### src/rtl/fir_pkg.sv
// Shared constants for the FIR tap multiplexer: FSM encodings and width helper.
package fir_pkg;

   localparam logic [0:0] ST_IDLE = 1'b0;
   localparam logic [0:0] ST_SCAN = 1'b1;

   // Smallest r with 2**r >= v; used to size channel indices.
   function automatic int unsigned clog2(input int unsigned v);
      int unsigned r;
      r = 0;
      for (int unsigned i = 0; i < 32; i++) begin
         if ((32'd1 << i) < v) r = i + 1;
      end
      return r;
   endfunction

endpackage

### src/rtl/fir_tap_mux_seq_if.sv
// Input bundle / output word handshake bus of the FIR tap multiplexer.
interface fir_tap_mux_seq_if import fir_pkg::*; #(
   parameter int unsigned N = 4,
   parameter int unsigned W = 8
) ();
   localparam int unsigned SW = clog2(N);

   logic [N*W-1:0] in_data;
   logic           in_valid;
   logic           in_ready;
   logic           mode;
   logic [SW-1:0]  sel;
   logic [W-1:0]   out_data;
   logic [SW-1:0]  out_chan;
   logic           out_last;
   logic           out_valid;
   logic           out_ready;
   logic           sel_err;

   modport slave (
      input  in_data, in_valid, mode, sel, out_ready,
      output in_ready, out_data, out_chan, out_last, out_valid, sel_err
   );

   modport master (
      output in_data, in_valid, mode, sel, out_ready,
      input  in_ready, out_data, out_chan, out_last, out_valid, sel_err
   );
endinterface

### src/rtl/fir_tap_mux_seq_mux_n1.sv
// Combinational N:1 word selector; out-of-range selects yield zero.
module fir_mux_n1 import fir_pkg::*; #(
   parameter int unsigned N = 4,
   parameter int unsigned W = 8
) (
   input  logic [N*W-1:0]      data_i,
   input  logic [clog2(N)-1:0] sel_i,
   output logic [W-1:0]        data_o
);
   localparam int unsigned SW = clog2(N);

   always_comb begin
      data_o = '0;
      for (int unsigned k = 0; k < N; k++) begin
         if (sel_i == SW'(k)) data_o = data_i[k*W +: W];
      end
   end
endmodule

### src/rtl/fir_tap_mux_seq.sv
// Registered N:1 tap multiplexer: direct word select or full-bundle scan, valid/ready both sides.
module fir_tap_mux_seq import fir_pkg::*; #(
   parameter int unsigned N = 4,
   parameter int unsigned W = 8
) (
   input logic              clk,
   input logic              rst_n,
   fir_tap_mux_seq_if.slave bus
);
   localparam int unsigned   SW      = clog2(N);
   localparam logic [SW-1:0] LAST_CH = SW'(N - 1);

   logic [0:0]     state_q, state_d;
   logic [SW-1:0]  cnt_q, cnt_d;
   logic [N*W-1:0] hold_q, hold_d;
   logic [W-1:0]   out_data_q, out_data_d;
   logic [SW-1:0]  out_chan_q, out_chan_d;
   logic           out_last_q, out_last_d;
   logic           out_valid_q, out_valid_d;
   logic           sel_err_q, sel_err_d;

   logic           reg_free;
   logic           accept;
   logic [SW-1:0]  dsel;
   logic [W-1:0]   dword;
   logic [W-1:0]   sword;

   assign reg_free     = !out_valid_q || bus.out_ready;
   assign bus.in_ready = rst_n && (state_q == ST_IDLE) && reg_free;
   assign accept       = bus.in_valid && bus.in_ready;
   // Scan bundles start at channel 0, so the input-side mux doubles as the scan head.
   assign dsel         = bus.mode ? '0 : bus.sel;

   fir_mux_n1 #(.N(N), .W(W)) u_mux_in (
      .data_i (bus.in_data),
      .sel_i  (dsel),
      .data_o (dword)
   );

   fir_mux_n1 #(.N(N), .W(W)) u_mux_hold (
      .data_i (hold_q),
      .sel_i  (cnt_q),
      .data_o (sword)
   );

   always_ff @(posedge clk) begin
      if (!rst_n) begin
         state_q     <= ST_IDLE;
         cnt_q       <= '0;
         hold_q      <= '0;
         out_data_q  <= '0;
         out_chan_q  <= '0;
         out_last_q  <= 1'b0;
         out_valid_q <= 1'b0;
         sel_err_q   <= 1'b0;
      end else begin
         state_q     <= state_d;
         cnt_q       <= cnt_d;
         hold_q      <= hold_d;
         out_data_q  <= out_data_d;
         out_chan_q  <= out_chan_d;
         out_last_q  <= out_last_d;
         out_valid_q <= out_valid_d;
         sel_err_q   <= sel_err_d;
      end
   end

   always_comb begin
      state_d     = state_q;
      cnt_d       = cnt_q;
      hold_d      = hold_q;
      out_data_d  = out_data_q;
      out_chan_d  = out_chan_q;
      out_last_d  = out_last_q;
      out_valid_d = out_valid_q;
      sel_err_d   = 1'b0;

      case (state_q)
         ST_IDLE: begin
            if (accept) begin
               out_data_d  = dword;
               out_valid_d = 1'b1;
               if (bus.mode) begin
                  hold_d     = bus.in_data;
                  out_chan_d = '0;
                  out_last_d = 1'b0;
                  cnt_d      = SW'(1);
                  state_d    = ST_SCAN;
               end else begin
                  out_chan_d = bus.sel;
                  out_last_d = 1'b1;
                  sel_err_d  = (32'(bus.sel) >= N);
               end
            end else if (reg_free) begin
               out_valid_d = 1'b0;
            end
         end
         ST_SCAN: begin
            if (reg_free) begin
               out_data_d  = sword;
               out_chan_d  = cnt_q;
               out_last_d  = (cnt_q == LAST_CH);
               out_valid_d = 1'b1;
               if (cnt_q == LAST_CH) begin
                  cnt_d   = '0;
                  state_d = ST_IDLE;
               end else begin
                  cnt_d = cnt_q + SW'(1);
               end
            end
         end
         default: state_d = ST_IDLE;
      endcase
   end

   assign bus.out_data  = out_data_q;
   assign bus.out_chan  = out_chan_q;
   assign bus.out_last  = out_last_q;
   assign bus.out_valid = out_valid_q;
   assign bus.sel_err   = sel_err_q;
endmodule

### src/flat_wrapper.sv
// flat-port wrapper written by rule: the top's interface ports become plain ports
module fir_tap_mux_seq_flat import fir_pkg::*;
#(
   parameter int unsigned N = 4,
   parameter int unsigned W = 8
)
  (clk, rst_n, bus_in_data, bus_in_valid, bus_mode, bus_sel, bus_out_ready, bus_in_ready, bus_out_data, bus_out_chan, bus_out_last, bus_out_valid, bus_sel_err);
  fir_tap_mux_seq_if #(.N(N), .W(W)) bus_i ();
  input logic clk;
  input logic rst_n;
  input wire logic [$bits(bus_i.in_data)-1:0] bus_in_data;
  input wire logic [$bits(bus_i.in_valid)-1:0] bus_in_valid;
  input wire logic [$bits(bus_i.mode)-1:0] bus_mode;
  input wire logic [$bits(bus_i.sel)-1:0] bus_sel;
  input wire logic [$bits(bus_i.out_ready)-1:0] bus_out_ready;
  output wire logic [$bits(bus_i.in_ready)-1:0] bus_in_ready;
  output wire logic [$bits(bus_i.out_data)-1:0] bus_out_data;
  output wire logic [$bits(bus_i.out_chan)-1:0] bus_out_chan;
  output wire logic [$bits(bus_i.out_last)-1:0] bus_out_last;
  output wire logic [$bits(bus_i.out_valid)-1:0] bus_out_valid;
  output wire logic [$bits(bus_i.sel_err)-1:0] bus_sel_err;
  assign bus_i.in_data = bus_in_data;
  assign bus_i.in_valid = bus_in_valid;
  assign bus_i.mode = bus_mode;
  assign bus_i.sel = bus_sel;
  assign bus_i.out_ready = bus_out_ready;
  assign bus_in_ready = bus_i.in_ready;
  assign bus_out_data = bus_i.out_data;
  assign bus_out_chan = bus_i.out_chan;
  assign bus_out_last = bus_i.out_last;
  assign bus_out_valid = bus_i.out_valid;
  assign bus_sel_err = bus_i.sel_err;
  fir_tap_mux_seq #(.N(N), .W(W)) u_core (.clk(clk), .rst_n(rst_n), .bus(bus_i));
endmodule
### config.mk
export PLATFORM = asap7
export DESIGN_NAME = fir_tap_mux_seq_flat
export DESIGN_NICKNAME = d
export VERILOG_FILES = /design/src/rtl/fir_pkg.sv /design/src/rtl/fir_tap_mux_seq_if.sv /design/src/rtl/fir_tap_mux_seq_mux_n1.sv /design/src/rtl/fir_tap_mux_seq.sv /design/src/flat_wrapper.sv
export SDC_FILE = /design/constraint.sdc
export NUM_CORES = 1
export LEC_CHECK = 0
export BUFFER_PORTS_ARGS = -buffer_cell BUFx2_ASAP7_75t_R
export CAP_MARGIN = 20
export CORE_MARGIN = 0.75
export CORE_UTILIZATION = 50
export CORNER = TC
export DETAILED_ROUTE_END_ITERATION = 10
export PLACE_DENSITY = 0.77
export SYNTH_ARGS = -nofsm -noshare
export SYNTH_HDL_FRONTEND = slang
export SYNTH_SLANG_ARGS = --single-unit
### constraint.sdc
# times in ps, capacitances in fF
create_clock -name clk -period 230 [get_ports clk]
set_input_delay 23 -clock clk [delete_from_list [all_inputs] [get_ports clk]]
set_output_delay 23 -clock clk [all_outputs]
set_load 0.5 [all_outputs]
==> results of run 1 <==
-- stage by stage --
step | hold WS (ps) | instances | util (%) | cell area [sq um] | power (mW)
floorplan | 33.9 | 284 | - | 36.3 | 0.363
global placement | 53.4 | 393 | 58.4 | 41.4 | 0.392
detailed placement | 53.2 | 393 | 58.4 | 41.4 | 0.393
CTS | 2.96 | 434 | 63.2 | 44.8 | 0.518
global route | 2.20 | 437 | 63.8 | 45.3 | 0.532
finish | 3.44 | 437 | 63.8 | 45.3 | 0.519
-- report_power, final --
group / internal (mW) / leakage [nW] / switching, mW
logic: 0.0709 / 30.3 / 0.0553
clock network: 0.0484 / 0.784 / 0.0748
registers: 0.260 / 10.5 / 0.00932
total: 0.380 / 41.5 / 0.139
-- synth_stat cells --
cell type and n:
AND2x2 22, AND3x1 18, AO21x1 26, AO221x1 7
AO22x1 3, AO32x1 9, AOI211x1 1, AOI21x1 10
BUFx12f 2, BUFx2 14, BUFx3 4, BUFx6f 2
DFFHQNx1 47, INVx1 18, INVx2 2, NAND2x1 43
NOR2x1 3, OA211x2 34, OA21x2 3, OA22x2 1
OAI21x1 3, OR2x6 1, OR3x1 9, OR4x1 1
TIELOx1 1
-- registers in the layout (all words and copies together), names as in the netlist --
| name | count |
|---|---|
| u_core.hold_q | 32 |
| u_core.bus.out_last | 1 |
| u_core.state_q | 1 |
| u_core.bus.out_data | 8 |
| u_core.bus.out_valid | 1 |
| u_core.bus.out_chan | 2 |
| u_core.cnt_q | 2 |
-- path summary, 6_finish.rpt --
| check | slack [ps] | from | to | cells past startpoint |
|---|---|---|---|---|
| setup / recovery | -22 | u_core.bus.out_valid | u_core.hold_q[30] | 6 |
| hold / removal | 3 | rst_n | u_core.bus.out_valid | 3 |
| setup reg to reg | -22 | u_core.bus.out_valid | u_core.hold_q[30] | 6 |
| hold reg to reg | 65 | u_core.bus.out_data[6] | u_core.bus.out_data[6] | 2 |
-- what timing repair did --
item	in CTS	in global routing
endpoints found under the setup margin	42	41
hold buffers	34	0
setup buffers	0	3
pin swaps	0	4
resized for setup	7	4
endpoints found under the hold margin	33	0
-- final cells by class --
cell class                      instances  area [sq um]  share of cell area [%]
Multi-Input combinational cell        194          19.7                    43.4
Sequential cell                        47          13.7                    30.3
Clock buffer                            7         0.685                    1.51
Tap cell                               62          1.81                    3.99
Timing Repair Buffer                  106          8.44                    18.6
Inverter                               20         0.933                    2.06
Tie cell                                1        0.0437                  0.0966
-- worst min-delay path, delay by kind of cell --
kind / cells / cell delay [ps]
buffers and inverters: 2 / 38
AOI/OAI and AO/OA: 1 / 19
-- kinds of logic (layout without fill, tap and decap cells) --
group	after synthesis	after routing	synth area share (%)
AOI/OAI and AO/OA	97	97	29.9
buffers and inverters	42	133	8.52
DFF	47	47	37.8
other	1	1	0.121
and+or+nand+nor	97	97	23.7
-- routing by layer --
metal / part of all wire [%] / track usage (%) / up-vias
M7: 0 / 0 / -
M1: - / - / 1185
M4: 11 / 3.35 / 46
M2: 35 / 21.8 / 1554
M3: 50 / 20.0 / 204
M5: 4.0 / 3.07 / 2
M6: 0 / 0 / 0
==> metrics, run 1 <==
status=complete, but fails checks; failing checks=setup timing; DR pass1 iterations=4; critical path class=reg -> reg; CP cell instances=OR2x6, NAND2x2, OR4x1, BUFx10, NAND2x1, OA211x2; commonest non-fill, non-tap cell in the layout=BUFx2; Layout Nets=414; pre-CTS WS=-15.9 ps; Starting Density=around 51%; Critical Path RT=approximately 270 ps; Synth Cell Area=36.3 sq um; final worst path period need=roughly 250 ps; Max stage delay on crit path=between 60 and 70 ps; std cell rows=31; Synth Instances=~280; H-tree Lvls=2; CTS max path bufs=2; top-area cell type share of the netlist area=~38%; global-route wire length before repair=between 1000 and 1500 microns; Setup WS post-layout=-22.1 ps; Slew @ Worst Pin=64.2 ps; gr usage total=under 10%; core region area=just over 70 sq um; Pleak=slightly above 40 nW; DP Wirelength=544 microns; CTS tree=built; commonest cells after routing, fill and taps aside=BUFx2, DFFHQNx1, NAND2x1; sum of routed wire segments on M2=approximately 270 microns; M4 Wirelength=roughly 86 microns; Largest delay share family, worst path=simple AND/OR/NAND/NOR gates; Synth area leaders=DFFHQNx1, OA211x2, NAND2x1, AO21x1, AND2x2; grt total ovfl=0; Syn Area/Cell=approximately 0.13 sq um; CTS Sinks=between 40 and 50; GPL Wtd Cong=0.570; vias in the first global route=2860; Die W=approximately 10 microns; CP max-delay cell=DFFHQNx1; Die ar.=~100 sq um; VDD IR max=approximately 3600 uV; Synth area leader=DFFHQNx1; DRC=0; Yosys reg bits=47; DRT Wirelength=roughly 780 microns; clock root buffer=BUFx2; Hold Crit Class=in -> reg; M3 wire length=between 300 and 400 microns; setup_tns=-551 ps; Die H=approximately 10 microns; sequential fraction of the synthesis area=between 30% and 40%; Initial DRC Count=57; crit share post-route=110%; max-cap viol count=0; Synthesis Warnings=1; total number of vias=roughly 3000; port buffer count=between 50 and 60; startpoint type of the worst setup path=flop; clk_skew=between 4 and 5 ps; share of cells above drive strength 1=48.0%; WP buf/inv=1; Reg clk slew, reported paths=40 ps; Synth-to-Final Area Change=24.8%; largest net degree at the start of global routing=32; IO Count=53; fmax=just under 4000 MHz; ANT nets after route=0; Slew Viols, Final=0; syn nets=between 300 and 400; post-DR wirelength/cell=about 1.8 microns; Final setup violation count=34; Max FO, Critical Path=27; Diodes inserted=0; endpoints failing hold=0; CP arrival=a little under 300 ps; via/cell ratio=6.84; RSZ-0062 raised after global routing=true; post-synthesis cell type count=25; Worst Setup End Kind=flop; Worst-Skew Late Latency=between 50 and 60 ps; Fillers=roughly 360; Slew Limit Headroom=between 70% and 80%; Pwr per Cell Area=roughly 11000 nW/um^2; TritonCTS buffer count=5
No activity file was read; power rests on OpenSTA's default activity.
==> run 2: changes to the inputs <==
SETUP_SLACK_MARGIN = 15.0   (was not set)
==> metrics, run 2 (synthesis gave the netlist of run 1 again) <==
fmax=3960 MHz; Biggest register=u_core.hold_q; global-route wire length before repair=roughly 1300 microns; Diodes inserted=0; ANT nets after route=0; Worst Setup End Kind=flop; layer with the highest usage=M2; commonest non-fill, non-tap cell in the layout=BUFx2; startpoint type of the worst setup path=flop; GPL Wtd Cong=about 0.56; Util after Layout=between 60 and 70%; DP Wirelength=between 500 and 600 microns; Starting Density=around half; IO Count=53; Die H=between 10 and 15 microns; Reg clk slew, reported paths=between 40 and 50 ps; Post-Place Cell Area=roughly 42 sq um; CP arrival=between 300 and 400 ps; share of cells above drive strength 1=about 50%; clock root buffer=BUFx2; core region area=71.0 sq um; Largest delay share family, worst path=simple AND/OR/NAND/NOR gates; Final setup violation count=41; clk_skew=just over 7 ps; gr usage total=between 10 and 15%; Pwr per Cell Area=approximately 12000 nW/um^2; status=complete, but fails checks; DRC=0; WP buf/inv=1; CTS Sinks=between 40 and 50; Max FO, Critical Path=13; CTS max path bufs=2; Worst Hold Slack=2.94 ps; via/cell ratio=approximately 6.8; Worst-Skew Late Latency=about 59 ps; CP cell instances=OR2x6, NAND2x2, OR4x2, BUFx6f, NAND2x1, OA211x2; commonest cells after routing, fill and taps aside=BUFx2, DFFHQNx1, NAND2x1; sum of routed wire segments on M2=~300 microns; TritonCTS buffer count=5; DRT Wirelength=between 800 and 900 microns; Die ar.=100 sq um; Hold Crit Class=in -> reg; VDD IR max=between 4000 and 5000 uV; RSZ-0062 raised after global routing=true; GR Util M4=around 2.9%; Setup WS post-layout=-22.3 ps; DR pass1 iterations=4; Die W=roughly 10 microns; final worst path period need=about 250 ps; Max stage delay on crit path=between 60 and 70 ps; Overall Power=555 uW; Synth-to-Final Area Change=27.9%; Pleak=between 40 and 50 nW; total number of vias=around 3000; max-cap viol count=0; M3 wire length=slightly above 400 microns; grt total ovfl=0; M3 Use GR=a little over a fifth; post-DR wirelength/cell=roughly 1.8 microns; CP max-delay cell=DFFHQNx1; failing checks=setup timing; Layout Nets=approximately 420; CTS tree=built; vias in the first global route=between 2000 and 3000; Slew @ Worst Pin=65.7 ps; port buffer count=51; Critical Path RT=approximately 280 ps; Design Area, Final=46.4 sq um; Slew Limit Headroom=~80%; M4 Wirelength=about 69 microns; crit share post-route=110%; endpoints failing hold=0; max FFs per register=32; H-tree Lvls=2; Initial DRC Count=73; GR Util M2=between 20% and 30%; largest net degree at the start of global routing=27; std cell rows=31; Slew Viols, Final=0; setup_tns=-680 ps; critical path class=reg -> reg
[run 2: cell count changes in the layout (fill, tap and decap cells not counted), moves of 2 or more]
cell	delta
BUFx3	+5
BUFx10	-3
BUFx6f	+3
INVx3	+2
[run 2: worst min-delay path: stages]
cell and delay [ps]:
BUFx2 18, INVx1 10, BUFx3 21, AOI21x1 9
[run 2: worst paths after layout]
path / from / slack (ps) / end / cells after the start
hold / removal: rst_n / 3 / u_core.bus.out_chan[0] / 4
setup / recovery: u_core.bus.out_valid / -22 / u_core.hold_q[1] / 6
hold reg to reg: u_core.bus.out_data[2] / 66 / u_core.bus.out_data[2] / 2
setup reg to reg: u_core.bus.out_valid / -22 / u_core.hold_q[1] / 6
[run 2: report_power, final]
group	internal [mW]	total (mW)	switching (mW)
registers	0.260	0.269	0.00917
clock network	0.0690	0.154	0.0854
logic	0.0751	0.132	0.0564
total	0.404	0.555	0.151
[run 2: final cells by class]
cell class / instances / area [sq um]
multi-input cells: 194 / 19.6
inverters: 20 / 0.933
repair buffers: 115 / 9.36
clock inverters: 2 / 0.146
clock buffers: 6 / 0.802
flip-flops and latches: 47 / 13.7
tie cells: 1 / 0.0437
well taps: 62 / 1.81
fillers: 406 / 24.6
[run 2: through the flow]
stage / setup slack [ps] / instances
after floorplan: -8.34 / 284
after global placement: -16.5 / 395
after detailed placement: -19.4 / 395
after CTS: -19.3 / 444
after global routing: -27.8 / 447
final: -22.3 / 447
[run 2: repair_timing]
action,CTS,global route
hold buffers,34,1
setup buffers,5,2
gates cloned,2,0
endpoints found under the setup margin,46,46
pin swaps,8,3
resized for setup,8,5
endpoints found under the hold margin,33,1
[run 2: routing by layer]
metal  share of wire [%]  vias to the layer above
M4                   8.5                       33
M2                    37                     1637
M6                     0                        0
M5                   3.1                        0
M1                     -                     1204
M3                    51                      168
M7                     0                        -
==> run 3: changes to the inputs <==
GPL_TIMING_DRIVEN = 1   (was not set)
SKIP_CTS_REPAIR_TIMING = 1   (was not set)
==> metrics, run 3 (synthesis gave the netlist of run 1 again) <==
status=complete, but fails checks; failing checks=setup timing; share of cells above drive strength 1=49.2%; CTS max path bufs=2; Post-Place Cell Area=about 42 sq um; Slew Viols, Final=0; commonest cells after routing, fill and taps aside=BUFx2, DFFHQNx1, NAND2x1; Synth-to-Final Area Change=27.3%; VDD IR max=between 4000 and 5000 uV; commonest non-fill, non-tap cell in the layout=BUFx2; total number of vias=3001; RSZ-0062 raised after global routing=true; final worst path period need=254 ps; critical path class=reg -> reg; Worst-Skew Late Latency=a little under 60 ps; Pleak=roughly 43 nW; fmax=slightly below 4000 MHz; Initial DRC Count=between 70 and 80; largest net degree at the start of global routing=38; endpoints failing hold=0; H-tree Lvls=2; Slew @ Worst Pin=63.4 ps; Critical Path RT=between 200 and 300 ps; Layout Nets=420; Starting Density=approximately half; Die ar.=between 100 and 150 sq um; clock root buffer=BUFx2; Util after Layout=65.1%; Die W=about 10 microns; CTS Sinks=between 40 and 50; core region area=just over 70 sq um; port buffer count=51; max FFs per register=32; Worst Reg-to-Reg Cells=6; Design Area, Final=46.2 sq um; Biggest register=u_core.hold_q; DRT Wirelength=about 810 microns; DR pass1 iterations=3; Slew Limit Headroom=80.2%; crit share post-route=111%; DP Wirelength=547 microns; std cell rows=31; max-cap viol count=0; CP arrival=approximately 300 ps; GPL Wtd Cong=0.564; Final setup violation count=roughly 40; Pwr per Cell Area=12000 nW/um^2; startpoint type of the worst setup path=flop; Reg clk slew, reported paths=49 ps; CTS tree=built; ANT nets after route=0; Hold Crit Class=in -> reg; Diodes inserted=0; gr usage total=around a tenth; Worst Setup End Kind=flop; grt total ovfl=0; pre-CTS WS=-19.4 ps; Die H=10.0 microns; Setup WS post-layout=-24.5 ps; via/cell ratio=approximately 6.8; clk_skew=approximately 6.6 ps; Max FO, Critical Path=13; IO Count=between 50 and 60; DRC=0; global-route wire length before repair=approximately 1200 microns; Overall Power=between 500 and 600 uW; post-DR wirelength/cell=between 1.5 and 2 microns; vias in the first global route=2700; TritonCTS buffer count=5; hold path depth=4
run 3: worst max-delay path: stages, from the launching register on:
cell	delay (ps)
DFFHQNx1	66
OR2x6	28
NAND2x2	8
OR4x2	63
BUFx6f	33
NAND2x1	13
OA211x2	27
run 3: through the flow:
stage	setup TNS (ps)	instances	hold WS, ps
after floorplan	-187	284	33.9
after global placement	-308	395	54.1
after detailed placement	-398	395	54.0
after CTS	-540	403	-18.2
after global routing	-966	444	3.49
final	-716	444	3.73
run 3: path summary, 6_finish.rpt:
path / slack (ps) / startpoint / endpoint
max: -24 / u_core.bus.out_valid / u_core.hold_q[9]
min: 4 / rst_n / u_core.bus.out_chan[0]
max reg2reg: -24 / u_core.bus.out_valid / u_core.hold_q[9]
min reg2reg: 65 / u_core.bus.out_data[2] / u_core.bus.out_data[2]
run 3: power by group:
| group | total (mW) | switching, mW | leakage, nW | internal (mW) |
|---|---|---|---|---|
| logic | 0.131 | 0.0564 | 31.1 | 0.0745 |
| clock network | 0.154 | 0.0849 | 1.21 | 0.0691 |
| registers | 0.269 | 0.00917 | 10.5 | 0.260 |
run 3: final cells by class:
cell class / count / area, sq um
clock buffer: 6 / 0.802
clock inverter: 2 / 0.146
fill: 399 / 24.8
inverter: 20 / 0.933
multi-input combinational: 194 / 19.6
sequential: 47 / 13.7
tap: 62 / 1.81
tie: 1 / 0.0437
timing repair buffer: 112 / 9.16
run 3: metal layers:
metal / vias up / wire length (microns) / track usage, %
M1: 1198 / - / -
M2: 1601 / 299 / 21.5
M3: 173 / 413 / 18.8
M4: 29 / 71 / 2.33
M5: 0 / 26 / 2.64
M6: 0 / 0 / 0
M7: - / 0 / 0
